--- src/rtl/ahb_arbiter.sv ---
// ---------------------------------------------------------------------------
// ahb_arbiter
//
// Three-master AHB bus arbiter with round-robin selection, a per-owner beat
// limit that forces re-arbitration, parking on a default master when nobody
// requests, and optional locked-transfer support.
//
// Optional feature macro: ARB_LOCK_EN
//   defined   : HLOCK is honoured, the LOCKED state exists and HMASTLOCK is
//               driven from a register.
//   undefined : HLOCK is ignored, there is no LOCKED state and HMASTLOCK is 0.
//
// Parameters
//   MAX_BEATS      consecutive data beats before forced re-arbitration (1-255)
//   DEFAULT_MASTER master parked on when no master requests (0-2)
//
// Ports
//   HCLK       in   1  bus clock, all state changes on the rising edge
//   HRESET     in   1  synchronous active-high reset
//   HBUSREQ    in   3  per-master bus request, bit i = master i
//   HLOCK      in   3  per-master locked-transfer request
//   HTRANS     in   2  transfer type of the current owner (IDLE/BUSY/NONSEQ/SEQ)
//   HREADY     in   1  bus ready; every register holds while it is low
//   HGRANT     out  3  one-hot grant, registered
//   HMASTER    out  2  address-phase owner index, registered
//   HMASTLOCK  out  1  current address-phase transfer is locked, registered
// ---------------------------------------------------------------------------
module ahb_arbiter #(
    parameter int unsigned MAX_BEATS      = 8,
    parameter int unsigned DEFAULT_MASTER = 0
) (
    input  logic       HCLK,
    input  logic       HRESET,
    input  logic [2:0] HBUSREQ,
    input  logic [2:0] HLOCK,
    input  logic [1:0] HTRANS,
    input  logic       HREADY,
    output logic [2:0] HGRANT,
    output logic [1:0] HMASTER,
    output logic       HMASTLOCK
);

    localparam logic [1:0] DEF_IDX = DEFAULT_MASTER[1:0];
    localparam logic [7:0] MAX_CNT = MAX_BEATS[7:0];

    localparam logic [1:0] TR_IDLE = 2'b00;

`ifdef ARB_LOCK_EN
    typedef enum logic [1:0] {
        ST_PARK   = 2'd0,
        ST_GRANT  = 2'd1,
        ST_LOCKED = 2'd2
    } state_t;
`else
    typedef enum logic [1:0] {
        ST_PARK  = 2'd0,
        ST_GRANT = 2'd1
    } state_t;
`endif

    // -----------------------------------------------------------------------
    // Helpers
    // -----------------------------------------------------------------------
    function automatic logic [2:0] onehot(input logic [1:0] idx);
        logic [2:0] v;
        case (idx)
            2'd0:    v = 3'b001;
            2'd1:    v = 3'b010;
            default: v = 3'b100;
        endcase
        return v;
    endfunction

    function automatic logic [1:0] gnt_idx(input logic [2:0] g);
        logic [1:0] v;
        case (g)
            3'b010:  v = 2'd1;
            3'b100:  v = 2'd2;
            default: v = 2'd0;
        endcase
        return v;
    endfunction

    // First requester searching from last+1 modulo 3; last is checked last.
    function automatic logic [1:0] rr_pick(input logic [2:0] req,
                                           input logic [1:0] last);
        logic [1:0] o0;
        logic [1:0] o1;
        logic [1:0] o2;
        logic [1:0] v;
        case (last)
            2'd0: begin
                o0 = 2'd1; o1 = 2'd2; o2 = 2'd0;
            end
            2'd1: begin
                o0 = 2'd2; o1 = 2'd0; o2 = 2'd1;
            end
            default: begin
                o0 = 2'd0; o1 = 2'd1; o2 = 2'd2;
            end
        endcase
        if ((req & onehot(o0)) != 3'b000) begin
            v = o0;
        end else if ((req & onehot(o1)) != 3'b000) begin
            v = o1;
        end else begin
            v = o2;
        end
        return v;
    endfunction

    // -----------------------------------------------------------------------
    // State
    // -----------------------------------------------------------------------
    state_t     state_q,  state_d;
    logic [2:0] grant_q,  grant_d;
    logic [1:0] master_q, master_d;
    logic [7:0] beat_q,   beat_d;
`ifdef ARB_LOCK_EN
    logic       mastlock_q, mastlock_d;
    logic       owner_lock;
`else
    logic       unused_hlock;
    assign unused_hlock = ^HLOCK;
`endif

    logic owner_req;
    logic handover;
    logic arb_cond;
    logic arb_point;

    // Requests/locks are masked with the owner's one-hot rather than indexed,
    // so an impossible HMASTER value can never select an undefined bit.
    assign owner_req = |(HBUSREQ & onehot(master_q));
`ifdef ARB_LOCK_EN
    assign owner_lock = |(HLOCK & onehot(master_q));
`endif

    // A new grant has been issued but the address phase still belongs to the
    // previous owner.
    assign handover = (grant_q != onehot(master_q));

    // PARK has no real owner, so any ready cycle there may hand the bus out.
    assign arb_cond = (state_q == ST_PARK) || (HTRANS == TR_IDLE) ||
                      !owner_req || (beat_q == MAX_CNT);

    // -----------------------------------------------------------------------
    // Next-state logic
    // -----------------------------------------------------------------------
    always_comb begin
        // NOTE: every variable gets a default before any branch; a path that
        // leaves one unassigned would otherwise infer a latch.
        state_d   = state_q;
        grant_d   = grant_q;
        master_d  = master_q;
        beat_d    = beat_q;
        arb_point = 1'b0;
`ifdef ARB_LOCK_EN
        mastlock_d = mastlock_q;
`endif

        if (HREADY) begin
`ifdef ARB_LOCK_EN
            if (state_q == ST_LOCKED) begin
                // The cycle in which HLOCK drops is still the final locked
                // transfer; handover can only be considered from GRANT next.
                if (!owner_lock) begin
                    state_d    = ST_GRANT;
                    mastlock_d = 1'b0;
                end
            end else if (state_q == ST_GRANT && owner_lock && !handover) begin
                // Lock only once the owner really holds the address phase.
                state_d    = ST_LOCKED;
                mastlock_d = 1'b1;
            end else begin
                arb_point = arb_cond;
            end
`else
            arb_point = arb_cond;
`endif

            if (arb_point) begin
                if (HBUSREQ == 3'b000) begin
                    grant_d = onehot(DEF_IDX);
                    state_d = ST_PARK;
                end else begin
                    grant_d = onehot(rr_pick(HBUSREQ, master_q));
                    state_d = ST_GRANT;
                end
            end

            if (handover) begin
                master_d = gnt_idx(grant_q);
`ifdef ARB_LOCK_EN
                mastlock_d = |(HLOCK & grant_q);
`endif
            end

            // HTRANS[1] marks NONSEQ/SEQ; BUSY and IDLE are not beats.
            if (grant_d != grant_q) begin
                beat_d = 8'd0;
            end else if (HTRANS[1] && beat_q != MAX_CNT) begin
                beat_d = beat_q + 8'd1;
            end
        end
    end

    // -----------------------------------------------------------------------
    // Registers
    // -----------------------------------------------------------------------
    always_ff @(posedge HCLK) begin
        // NOTE: sequential state uses non-blocking assignments so every flop
        // samples the pre-edge values regardless of statement order.
        if (HRESET) begin
            state_q  <= ST_PARK;
            grant_q  <= onehot(DEF_IDX);
            master_q <= DEF_IDX;
            beat_q   <= 8'd0;
`ifdef ARB_LOCK_EN
            mastlock_q <= 1'b0;
`endif
        end else begin
            state_q  <= state_d;
            grant_q  <= grant_d;
            master_q <= master_d;
            beat_q   <= beat_d;
`ifdef ARB_LOCK_EN
            mastlock_q <= mastlock_d;
`endif
        end
    end

    assign HGRANT  = grant_q;
    assign HMASTER = master_q;
`ifdef ARB_LOCK_EN
    assign HMASTLOCK = mastlock_q;
`else
    assign HMASTLOCK = 1'b0;
`endif

endmodule
--- config.mk ---
export PLATFORM = asap7
export DESIGN_NAME = ahb_arbiter
export DESIGN_NICKNAME = d
export VERILOG_FILES = /design/src/rtl/ahb_arbiter.sv
export SDC_FILE = /design/constraint.sdc
export NUM_CORES = 1
export LEC_CHECK = 0
export ABC_AREA = 1
export ABC_CLOCK_PERIOD_IN_PS = 740
export BUFFER_PORTS_ARGS = -buffer_cell BUFx4_ASAP7_75t_R
export CORE_MARGIN = 2
export CORE_UTILIZATION = 30
export CORNER = TC
export CTS_CLUSTER_DIAMETER = 40
export DETAILED_ROUTE_END_ITERATION = 6
export PLACE_DENSITY = 0.52
export SYNTH_ARGS = -nofsm -noshare
export SYNTH_HDL_FRONTEND = slang
export SYNTH_SLANG_ARGS = --single-unit
--- constraint.sdc ---
# times in ps, capacitances in fF
create_clock -name HCLK -period 740 [get_ports HCLK]
set_clock_uncertainty 5 [all_clocks]
set_input_delay 185 -clock HCLK [delete_from_list [all_inputs] [get_ports HCLK]]
set_output_delay 185 -clock HCLK [all_outputs]
set_load 5 [all_outputs]
==> results of run 1 <==
-- worst register-to-register path: stages (launching register included) --
cell and delay, ps:
DFFHQNx1 117, NOR2x1 44, INVx1 28, NAND3x1 15
OAI21x1 20, NAND2x1 19, AND2x2 26, OAI21x1 22
NOR2x2 28, AOI21x1 51, NAND2x1 21, AOI21x1 15
-- kinds of logic after synthesis --
| group | count (synthesis) | synth area share, % |
|---|---|---|
| and+or+nand+nor | 70 | 34.9 |
| AOI/OAI and AO/OA | 50 | 26.9 |
| other | 1 | 0.209 |
| buffers and inverters | 44 | 12.3 |
| DFF | 14 | 19.5 |
| xor gates and xnor gates | 8 | 6.13 |
-- final cells by class --
| type | instances | area (um^2) |
|---|---|---|
| tap | 60 | 1.75 |
| sequential | 14 | 4.08 |
| fill | 360 | 43.6 |
| inverter | 37 | 1.79 |
| clock buffer | 3 | 0.219 |
| timing repair buffer | 12 | 1.22 |
| multi-input combinational | 128 | 14.2 |
| tie | 1 | 0.0437 |
-- power by group through the flow --
stage / combinational [mW] / sequential [mW] / clock (mW)
after floorplan: 0.101 / 0.0320 / 0
after global placement: 0.103 / 0.0390 / 0
after detailed placement: 0.102 / 0.0390 / 0
after CTS: 0.103 / 0.0379 / 0.0119
after global routing: 0.107 / 0.0384 / 0.0129
final: 0.101 / 0.0378 / 0.0118
-- registers in the layout, indices dropped and copies added (netlist names) --
name / cells
HMASTER: 2
beat_q: 8
state_q: 1
HGRANT: 3
-- metrics by stage --
stage	worst slack, ps	hold slack, ps	cell area [um^2]	utilization, %
detailed placement	211	69.2	23.1	34.6
CTS	261	68.2	23.3	34.9
finish	264	66.9	23.3	34.9
global route	249	71.4	23.3	34.9
global placement	210	67.6	23.1	34.6
floorplan	275	64.7	20.9	-
-- routing by layer --
layer  global-route usage [%]  vias to the layer above
M4                      0.999                        9
M1                          -                      598
M6                          0                        0
M3                       6.17                       33
M7                          0                        -
M5                      0.917                        0
M2                       6.84                      727
-- cell usage in the layout (no fill, tap or decap) --
master | netlist | routed
INVx1 | 31 | 31
INVx3 | 1 | 1
NOR2x1 | 14 | 14
XNOR2x2 | 1 | 1
NAND2x2 | 5 | 5
OA21x2 | 5 | 5
AO32x1 | 1 | 1
NAND3x2 | 1 | 1
DFFHQNx1 | 14 | 14
INVx4 | 1 | 1
INVx2 | 3 | 3
BUFx2 | 4 | 3
XOR2x2 | 7 | 7
OA211x2 | 1 | 1
AOI21x1 | 17 | 17
NOR2x2 | 3 | 3
TIELOx1 | 1 | 1
INVx5 | 1 | 1
NAND2x1 | 20 | 20
OAI21x1 | 20 | 20
AND3x1 | 6 | 6
NAND3x1 | 6 | 6
AND2x2 | 14 | 14
BUFx4 | 0 | 12
AO21x1 | 5 | 5
NOR3x1 | 1 | 1
AOI22x1 | 1 | 1
-- worst paths after layout --
| kind | start | end | cells past startpoint |
|---|---|---|---|
| max | HBUSREQ[0] | beat_q[7] | 13 |
| min reg2reg | beat_q[1] | beat_q[1] | 3 |
| max reg2reg | HMASTER[1] | beat_q[7] | 11 |
| min | beat_q[1] | beat_q[1] | 3 |
==> results.md, run 1 <==
* Synth Register Bits at 14
* Core footprint at 66.9 um^2
* DRT Pass-1 Iters at 2
* M3 routed WL at 177 um
* Final ANT Viol Nets at 0
* Pint at 71.6 uW
* Number of clock sinks at 14
* Drt total wl at 359 um
* Bufs on Longest Clock Path at 2
* Post-synth top area share at 19.5%
* CP Capture Type: flop
* Crit path largest cell delay at 51 ps
* Switching Power at 79.3 uW
* Initial drt markers at 15
* Pwr Density at 6460 nW/um^2
* Vias after detailed routing at 1367
* DR top layer: M5
* Vias/cell at 5.36
* Post-CTS Hold Buffers at 0
* Final net count at 208
* Num rows at 30
* Clock transition at the registers of the reported paths at 27 ps
* Die area at 153 um^2
* Top cells by count, synth: INVx1, NAND2x1, OAI21x1, AOI21x1
* Gr usage total at 3.09%
* Worst EP arrival at 501 ps
* Cell taking the most area after synthesis: DFFHQNx1
* Logic pwr share at 67.2%
* Worst path slowest cell: AOI21x1
* Peak supply drop at 1.17 mV
* Vias in the first global route at 1305
* M4 Routed Length at 16 um
* CP Max Fanout at 9
* Fin. Hold Viols at 0
* Fin. max-slew vios at 0
* Port Buffers at 12
* Post-CTS Setup Bufs at 0
* Tcrit/Tclk final at 64.3%
* Slew @ Worst Pin at 147 ps
* Post-synth top flop: DFFHQNx1
* DIE HEIGHT at 12.4 um
* DRC violations left at 0
* Post-Syn Nets at 198
* Flop pwr share at 25.0%
* Synth Area per Inst at 0.112 um^2
* R2R setup slack at 315 ps
* Area grow syn2layout at 11.5%
* CTS tree: done
* Power Total at 151 uW
* I/O Pins at 17
* DP Cell Count at 252
* RSZ-0062 raised after global routing: no
* CTS Buf Count at 3
* Root buffer cell: BUFx2
* M2 WL at 159 um
* CP top delay family: simple AND/OR/NAND/NOR gates
* Clk pwr share at 7.8%
* Net Sw Frac at 52.5%
* Critical path class: primary input to flop
* Worst setup SP type: primary input
* # setup viols final at 0
* Fmax at 2100 MHz
* Critical path, cell by cell: BUFx4, INVx1, NOR2x1, INVx1, NAND3x1, OAI21x1, NAND2x1, AND2x2, OAI21x1, NOR2x2, AOI21x1, NAND2x1, AOI21x1
* Distinct cells, synth at 29
* Starting Density at 31.3%
* CP required at 765 ps
* Synthesized area at 20.9 um^2
* Setup TNS at 0 ps
* Status: completed
* Layout Cells excl Fill at 255
* Crit path time final at 476 ps
* Antenna cells at 0
* Seq/Total Area, Yosys at 19.5%
* HP Class: flop to flop
* Top area cells in the synthesized netlist: DFFHQNx1, OAI21x1, AOI21x1
* Share of post-route cells with drive strength above 1 at 29.7%
* Largest net degree at the start of global routing at 13
* WP buf/inv at 3
* Wire length per cell at 1.41 um
* Leakage power at 19.6 nW
* FFs w/ async S/R, synth at 0%
* First-pass GRT wire length at 607 um
* Maxcap violations at 0
* Post-DP HPWL at 294 um
* Max-Slew Margin vs Limit at 54.2%
* Final Wtd Congestion at 0.541
* Overflow after GRT at 0
* Synth Instances at 187
* CTS resizes at 0
* Clock Latency Late Sink at 43 ps
* Top-count cell post-synth: INVx1
* Die Width at 12.4 um
* YS warnings at 1
* H-tree depth at 1
No activity file was read; power rests on OpenSTA's default activity.
==> run 2, diff against run 1 <==
ABC_CLOCK_PERIOD_IN_PS = 450   (was 740)
clock period = 450 ps   (was 740 ps; I/O delays follow)
==> results.md, run 2 (synthesis gave the netlist of run 1 again) <==
* CTS Buf Count at 3 (unchanged)
* Flop pwr share at 21.9% (-3.1 points)
* Drt total wl at 357 um (-0.56%)
* Final ANT Viol Nets at 0 (unchanged)
* H-tree depth at 1 (unchanged)
* Post-CTS Hold Buffers at 0 (unchanged)
* Vias/cell at 5.32 (-0.71%)
* Final Wtd Congestion at 0.550 (+1.6%)
* Worst path slowest cell: AOI21x1
* Net Sw Frac at 52.0% (-0.59 points)
* Pint at 121 uW (+70%)
* Setup TNS at 0 ps (unchanged)
* Antenna cells at 0 (unchanged)
* Worst EP arrival at 409 ps (-92 ps)
* Final net count at 210 (+0.96%)
* Starting Density at 31.3% (unchanged)
* Num rows at 30 (unchanged)
* CP required at 475 ps (-290 ps)
* Pwr Density at 10800 nW/um^2 (+66%)
* Die area at 153 um^2 (unchanged)
* Bufs on Longest Clock Path at 2 (unchanged)
* Gr usage total at 2.96% (-0.13 points)
* Port Buffers at 12 (unchanged)
* I/O Pins at 17 (unchanged)
* Slew @ Worst Pin at 136 ps (-10.1 ps)
* Die Width at 12.4 um (unchanged)
* Worst setup SP type: primary input
* Leakage power at 19.9 nW (+1.4%)
* Crit path largest cell delay at 47 ps (-4 ps)
* Fin. Hold Viols at 0 (unchanged)
* CP Capture Type: flop
* Max-Slew Margin vs Limit at 57.4% (+3.2 points)
* Power Total at 253 uW (+68%)
* CTS tree: done
* Area grow syn2layout at 12.3%
* DRC violations left at 0 (unchanged)
* Max reg flops at 8 (unchanged)
* Fmax at 2600 MHz
* HP Class: flop to flop
* Fin. max-slew vios at 0 (unchanged)
* CTS resizes at 0 (unchanged)
* DRT Pass-1 Iters at 2 (unchanged)
* Logic pwr share at 70.5% (+3.3 points)
* M2 usage at 6.87% (+0.029 points)
* Core footprint at 66.9 um^2 (unchanged)
* Commonest cells after routing, fill and taps aside: INVx1, NAND2x1, OAI21x1
* # setup viols final at 0 (unchanged)
* Maxcap violations at 0 (unchanged)
* Post-DP HPWL at 294 um (+0.10%)
* Area of the multi-input gates at 14.2 um^2 (unchanged)
* RSZ-0062 raised after global routing: no
* Clock Latency Late Sink at 43 ps (about the same)
* Initial drt markers at 11 (-4)
* Share of post-route cells with drive strength above 1 at 30.5% (+0.71 points)
* Clock transition at the registers of the reported paths at 27 ps (about the same)
* Status: completed
* Peak supply drop at 1.68 mV (+44%)
* Tcrit/Tclk final at 85.3%
* Wire length per cell at 1.39 um (-1.3%)
* WP buf/inv at 3 (unchanged)
* Critical path, cell by cell: BUFx4, INVx1, NOR2x1, INVx1, NAND3x1, OAI21x1, NAND2x1, AND2x2, OAI21x1, NOR2x2, AOI21x1, NAND2x1, AOI21x1
* Grt peak-use layer: M2
* CP top delay family: simple AND/OR/NAND/NOR gates
* Switching Power at 131 uW (+66%)
* Register area at 4.08 um^2 (unchanged)
* Crit path time final at 384 ps
* Clk pwr share at 7.6% (-0.2 points)
* DIE HEIGHT at 12.4 um (unchanged)
* Vias after detailed routing at 1368 (+0.073%)
* Vias in the first global route at 1277 (-2.1%)
* Number of clock sinks at 14 (unchanged)
* Largest net degree at the start of global routing at 13 (unchanged)
* Root buffer cell: BUFx2
* Commonest non-fill, non-tap cell in the layout: INVx1
* M3 global-route usage at 5.61% (-0.56 points)
* Post-CTS Setup Bufs at 0 (unchanged)
* Overflow after GRT at 0 (unchanged)
* CP Max Fanout at 8 (-1)
* M4 Usage GRT at 1.03% (+0.026 points)
* Critical path class: primary input to flop
* First-pass GRT wire length at 584 um (-3.8%)
* Top reg by flops: beat_q
* Fillers at 349 (-3.1%)
-- run 2: cell count changes in the layout (fill, tap and decap cells not counted), sizes merged --
| cell | previous run | this run |
|---|---|---|
| BUF | 15 | 17 |
-- run 2: area by class of cell --
type                       instances  share of cell area [%]
multi-input combinational        128                    60.5
sequential                        14                    17.4
inverter                          37                    7.63
tap                               60                    7.44
timing repair buffer              14                    5.95
clock buffer                       3                   0.930
tie                                1                   0.186
-- run 2: routing by layer --
layer	part of all wire (%)	routed length [um]	vias to the layer above
M7	0	0	-
M2	45	162	731
M4	5.3	19	7
M1	-	-	602
M5	2.2	8	0
M6	0	0	0
M3	46	165	28
-- run 2: path summary, 6_finish.rpt --
path / from / slack, ps / to / cells after the start
worst max-delay path: HBUSREQ[0] / 66 / beat_q[4] / 13
worst min-delay path: beat_q[1] / 67 / beat_q[1] / 3
worst max register to register: HMASTER[0] / 77 / beat_q[4] / 11
worst min register to register: beat_q[1] / 67 / beat_q[1] / 3
-- run 2: power by group through the flow --
stage / Combinational (mW) / Clock [mW] / Sequential [mW]
global placement: 0.180 / 0 / 0.0572
floorplan: 0.167 / 0 / 0.0526
detailed placement: 0.180 / 0 / 0.0572
global route: 0.188 / 0.0208 / 0.0558
CTS: 0.181 / 0.0195 / 0.0555
finish: 0.178 / 0.0193 / 0.0553
-- run 2: worst register-to-register path: cells and delay by family, from the launching register on --
family | cells | stage delay, ps
DFF | 1 | 93
and+or+nand+nor | 6 | 130
buffers and inverters | 1 | 23
AOI/OAI and AO/OA | 4 | 110
-- run 2: per-stage QoR --
stage	worst slack (ps)	cell area (um^2)	std cells	util [%]	hold WS, ps
2_1_floorplan	57.6	20.9	187	-	64.7
3_3_place_gp	12.9	23.3	254	34.8	68.0
3_5_place_dp	12.6	23.3	254	34.8	67.6
4_1_cts	64.2	23.5	257	35.1	68.4
5_1_grt	50.0	23.5	257	35.1	71.3
6_report	66.1	23.5	257	35.1	67.4
==> run 3, diff against run 2 <==
CAP_MARGIN = 10   (was not set)
PLACE_DENSITY = not set   (was 0.52)
PLACE_DENSITY_LB_ADDON = 0.15   (was not set)
==> results.md, run 3 (synthesis gave the netlist of run 1 again) <==
* Overflow after GRT at 0 (unchanged)
* Critical path, cell by cell: BUFx4, INVx1, NOR2x1, INVx1, NAND3x1, OAI21x1, NAND2x1, AND2x2, OAI21x1, NOR2x2, AOI21x1, NAND2x1, AOI21x1
* Crit path largest cell delay at 46 ps (about the same)
* Final Wtd Congestion at 0.521 (-5.3%)
* Max reg flops at 8 (unchanged)
* Die area at 153 um^2 (unchanged)
* Worst path slowest cell: AOI21x1
* Leakage power at 20.0 nW (+0.69%)
* Setup TNS at 0 ps (unchanged)
* Clock transition at the registers of the reported paths at 29 ps (+2 ps)
* CP required at 475 ps (about the same)
* Fin. max-slew vios at 0 (unchanged)
* Worst EP arrival at 406 ps (-2 ps)
* Maxcap violations at 0 (unchanged)
* Num rows at 30 (unchanged)
* DIE HEIGHT at 12.4 um (unchanged)
* Commonest cells after routing, fill and taps aside: INVx1, NAND2x1, OAI21x1
* Top reg by flops: beat_q
* Number of clock sinks at 14 (unchanged)
* Fmax at 2620 MHz (+0.58%)
* Vias in the first global route at 1246 (-2.4%)
* Clock Latency Late Sink at 44 ps (about the same)
* CTS resizes at 0 (unchanged)
* Root buffer cell: BUFx2
* Power Total at 258 uW (+1.9%)
* Port Buffers at 12 (unchanged)
* Post-CTS Hold Buffers at 0 (unchanged)
* DRC violations left at 0 (unchanged)
* Fin. Hold Viols at 0 (unchanged)
* Final ANT Viol Nets at 0 (unchanged)
* Status: completed
* Vias/cell at 5.46 (+2.5%)
* Gr usage total at 2.95% (-0.0044 points)
* Slew @ Worst Pin at 136 ps (-0.262 ps)
* Wire length per cell at 1.38 um (-0.67%)
* Crit path time final at 382 ps (-2.20 ps)
* # setup viols final at 0 (unchanged)
* Final net count at 210 (unchanged)
* HP Class: flop to flop
* CTS Buf Count at 3 (unchanged)
* I/O Pins at 17 (unchanged)
* Max-Slew Margin vs Limit at 57.4% (+0.082 points)
* Antenna cells at 0 (unchanged)
* Initial drt markers at 31 (+20)
* CP Capture Type: flop
* Worst setup SP type: primary input
* CP Max Fanout at 8 (unchanged)
* Post-DP HPWL at 295 um (+0.17%)
* Starting Density at 31.3% (unchanged)
* Post-CTS Setup Bufs at 0 (unchanged)
* Largest net degree at the start of global routing at 13 (unchanged)
* DRT Pass-1 Iters at 2 (unchanged)
* RSZ-0062 raised after global routing: no
* Bufs on Longest Clock Path at 2 (unchanged)
* Peak supply drop at 2.14 mV (+28%)
* First-pass GRT wire length at 585 um (+0.17%)
* Pwr Density at 10900 nW/um^2 (+1.4%)
* CTS tree: done
* Drt total wl at 356 um (-0.28%)
* Core footprint at 66.9 um^2 (unchanged)
* Commonest non-fill, non-tap cell in the layout: INVx1
* H-tree depth at 1 (unchanged)
* Tcrit/Tclk final at 84.8% (-0.49 points)
* Critical path class: primary input to flop
* Area grow syn2layout at 12.9%
* Vias after detailed routing at 1408 (+2.9%)
* Die Width at 12.4 um (unchanged)
* Share of post-route cells with drive strength above 1 at 30.8% (+0.35 points)
## run 3: cell types whose count changed in the layout (fill, tap and decap cells not counted)
| cell | change |
|---|---|
| BUFx4f | +1 |
## run 3: path summary, 6_finish.rpt
kind | from | end | slack (ps) | cells past startpoint
worst max register to register | HMASTER[0] | beat_q[5] | 82 | 13
worst max-delay path | HBUSREQ[0] | beat_q[1] | 68 | 13
worst min register to register | beat_q[7] | beat_q[7] | 67 | 3
worst min-delay path | beat_q[7] | beat_q[7] | 67 | 3
## run 3: worst max-delay path, delay by kind of cell
family | cells | cell delay (ps)
buf+inv | 3 | 68
compound gates | 4 | 104
simple gates | 6 | 119
## run 3: cell type report
cell class,instances,area (um^2)
Fill cell,351,43.3
Tie cell,1,0.0437
Inverter,37,1.79
Clock buffer,4,0.335
Tap cell,60,1.75
Multi-Input combinational cell,128,14.2
Timing Repair Buffer,14,1.40
Sequential cell,14,4.08
## run 3: layer usage
layer | global-route usage, % | routed length, um | up-vias
M7 | 0 | 0 | -
M3 | 5.07 | 151 | 44
M2 | 7.57 | 173 | 749
M6 | 0 | 0 | 0
M5 | 1.27 | 17 | 0
M1 | - | - | 603
M4 | 0.526 | 13 | 12
## run 3: power breakdown
group | switching, mW | internal (mW)
registers | 0.00881 | 0.0464
clock network | 0.0131 | 0.0109
logic | 0.110 | 0.0682
total | 0.132 | 0.125
## run 3: through the flow
stage | utilization [%] | std cells | hold WS, ps | setup WS (ps) | cell area (um^2)
6_report | 35.3 | 258 | 66.6 | 68.3 | 23.6
5_1_grt | 35.3 | 258 | 70.5 | 50.5 | 23.6
4_1_cts | 35.3 | 258 | 67.3 | 66.9 | 23.6
3_5_place_dp | 34.8 | 254 | 67.7 | 15.5 | 23.3
3_3_place_gp | 34.8 | 254 | 67.3 | 13.3 | 23.3
2_1_floorplan | - | 187 | 64.7 | 57.6 | 20.9
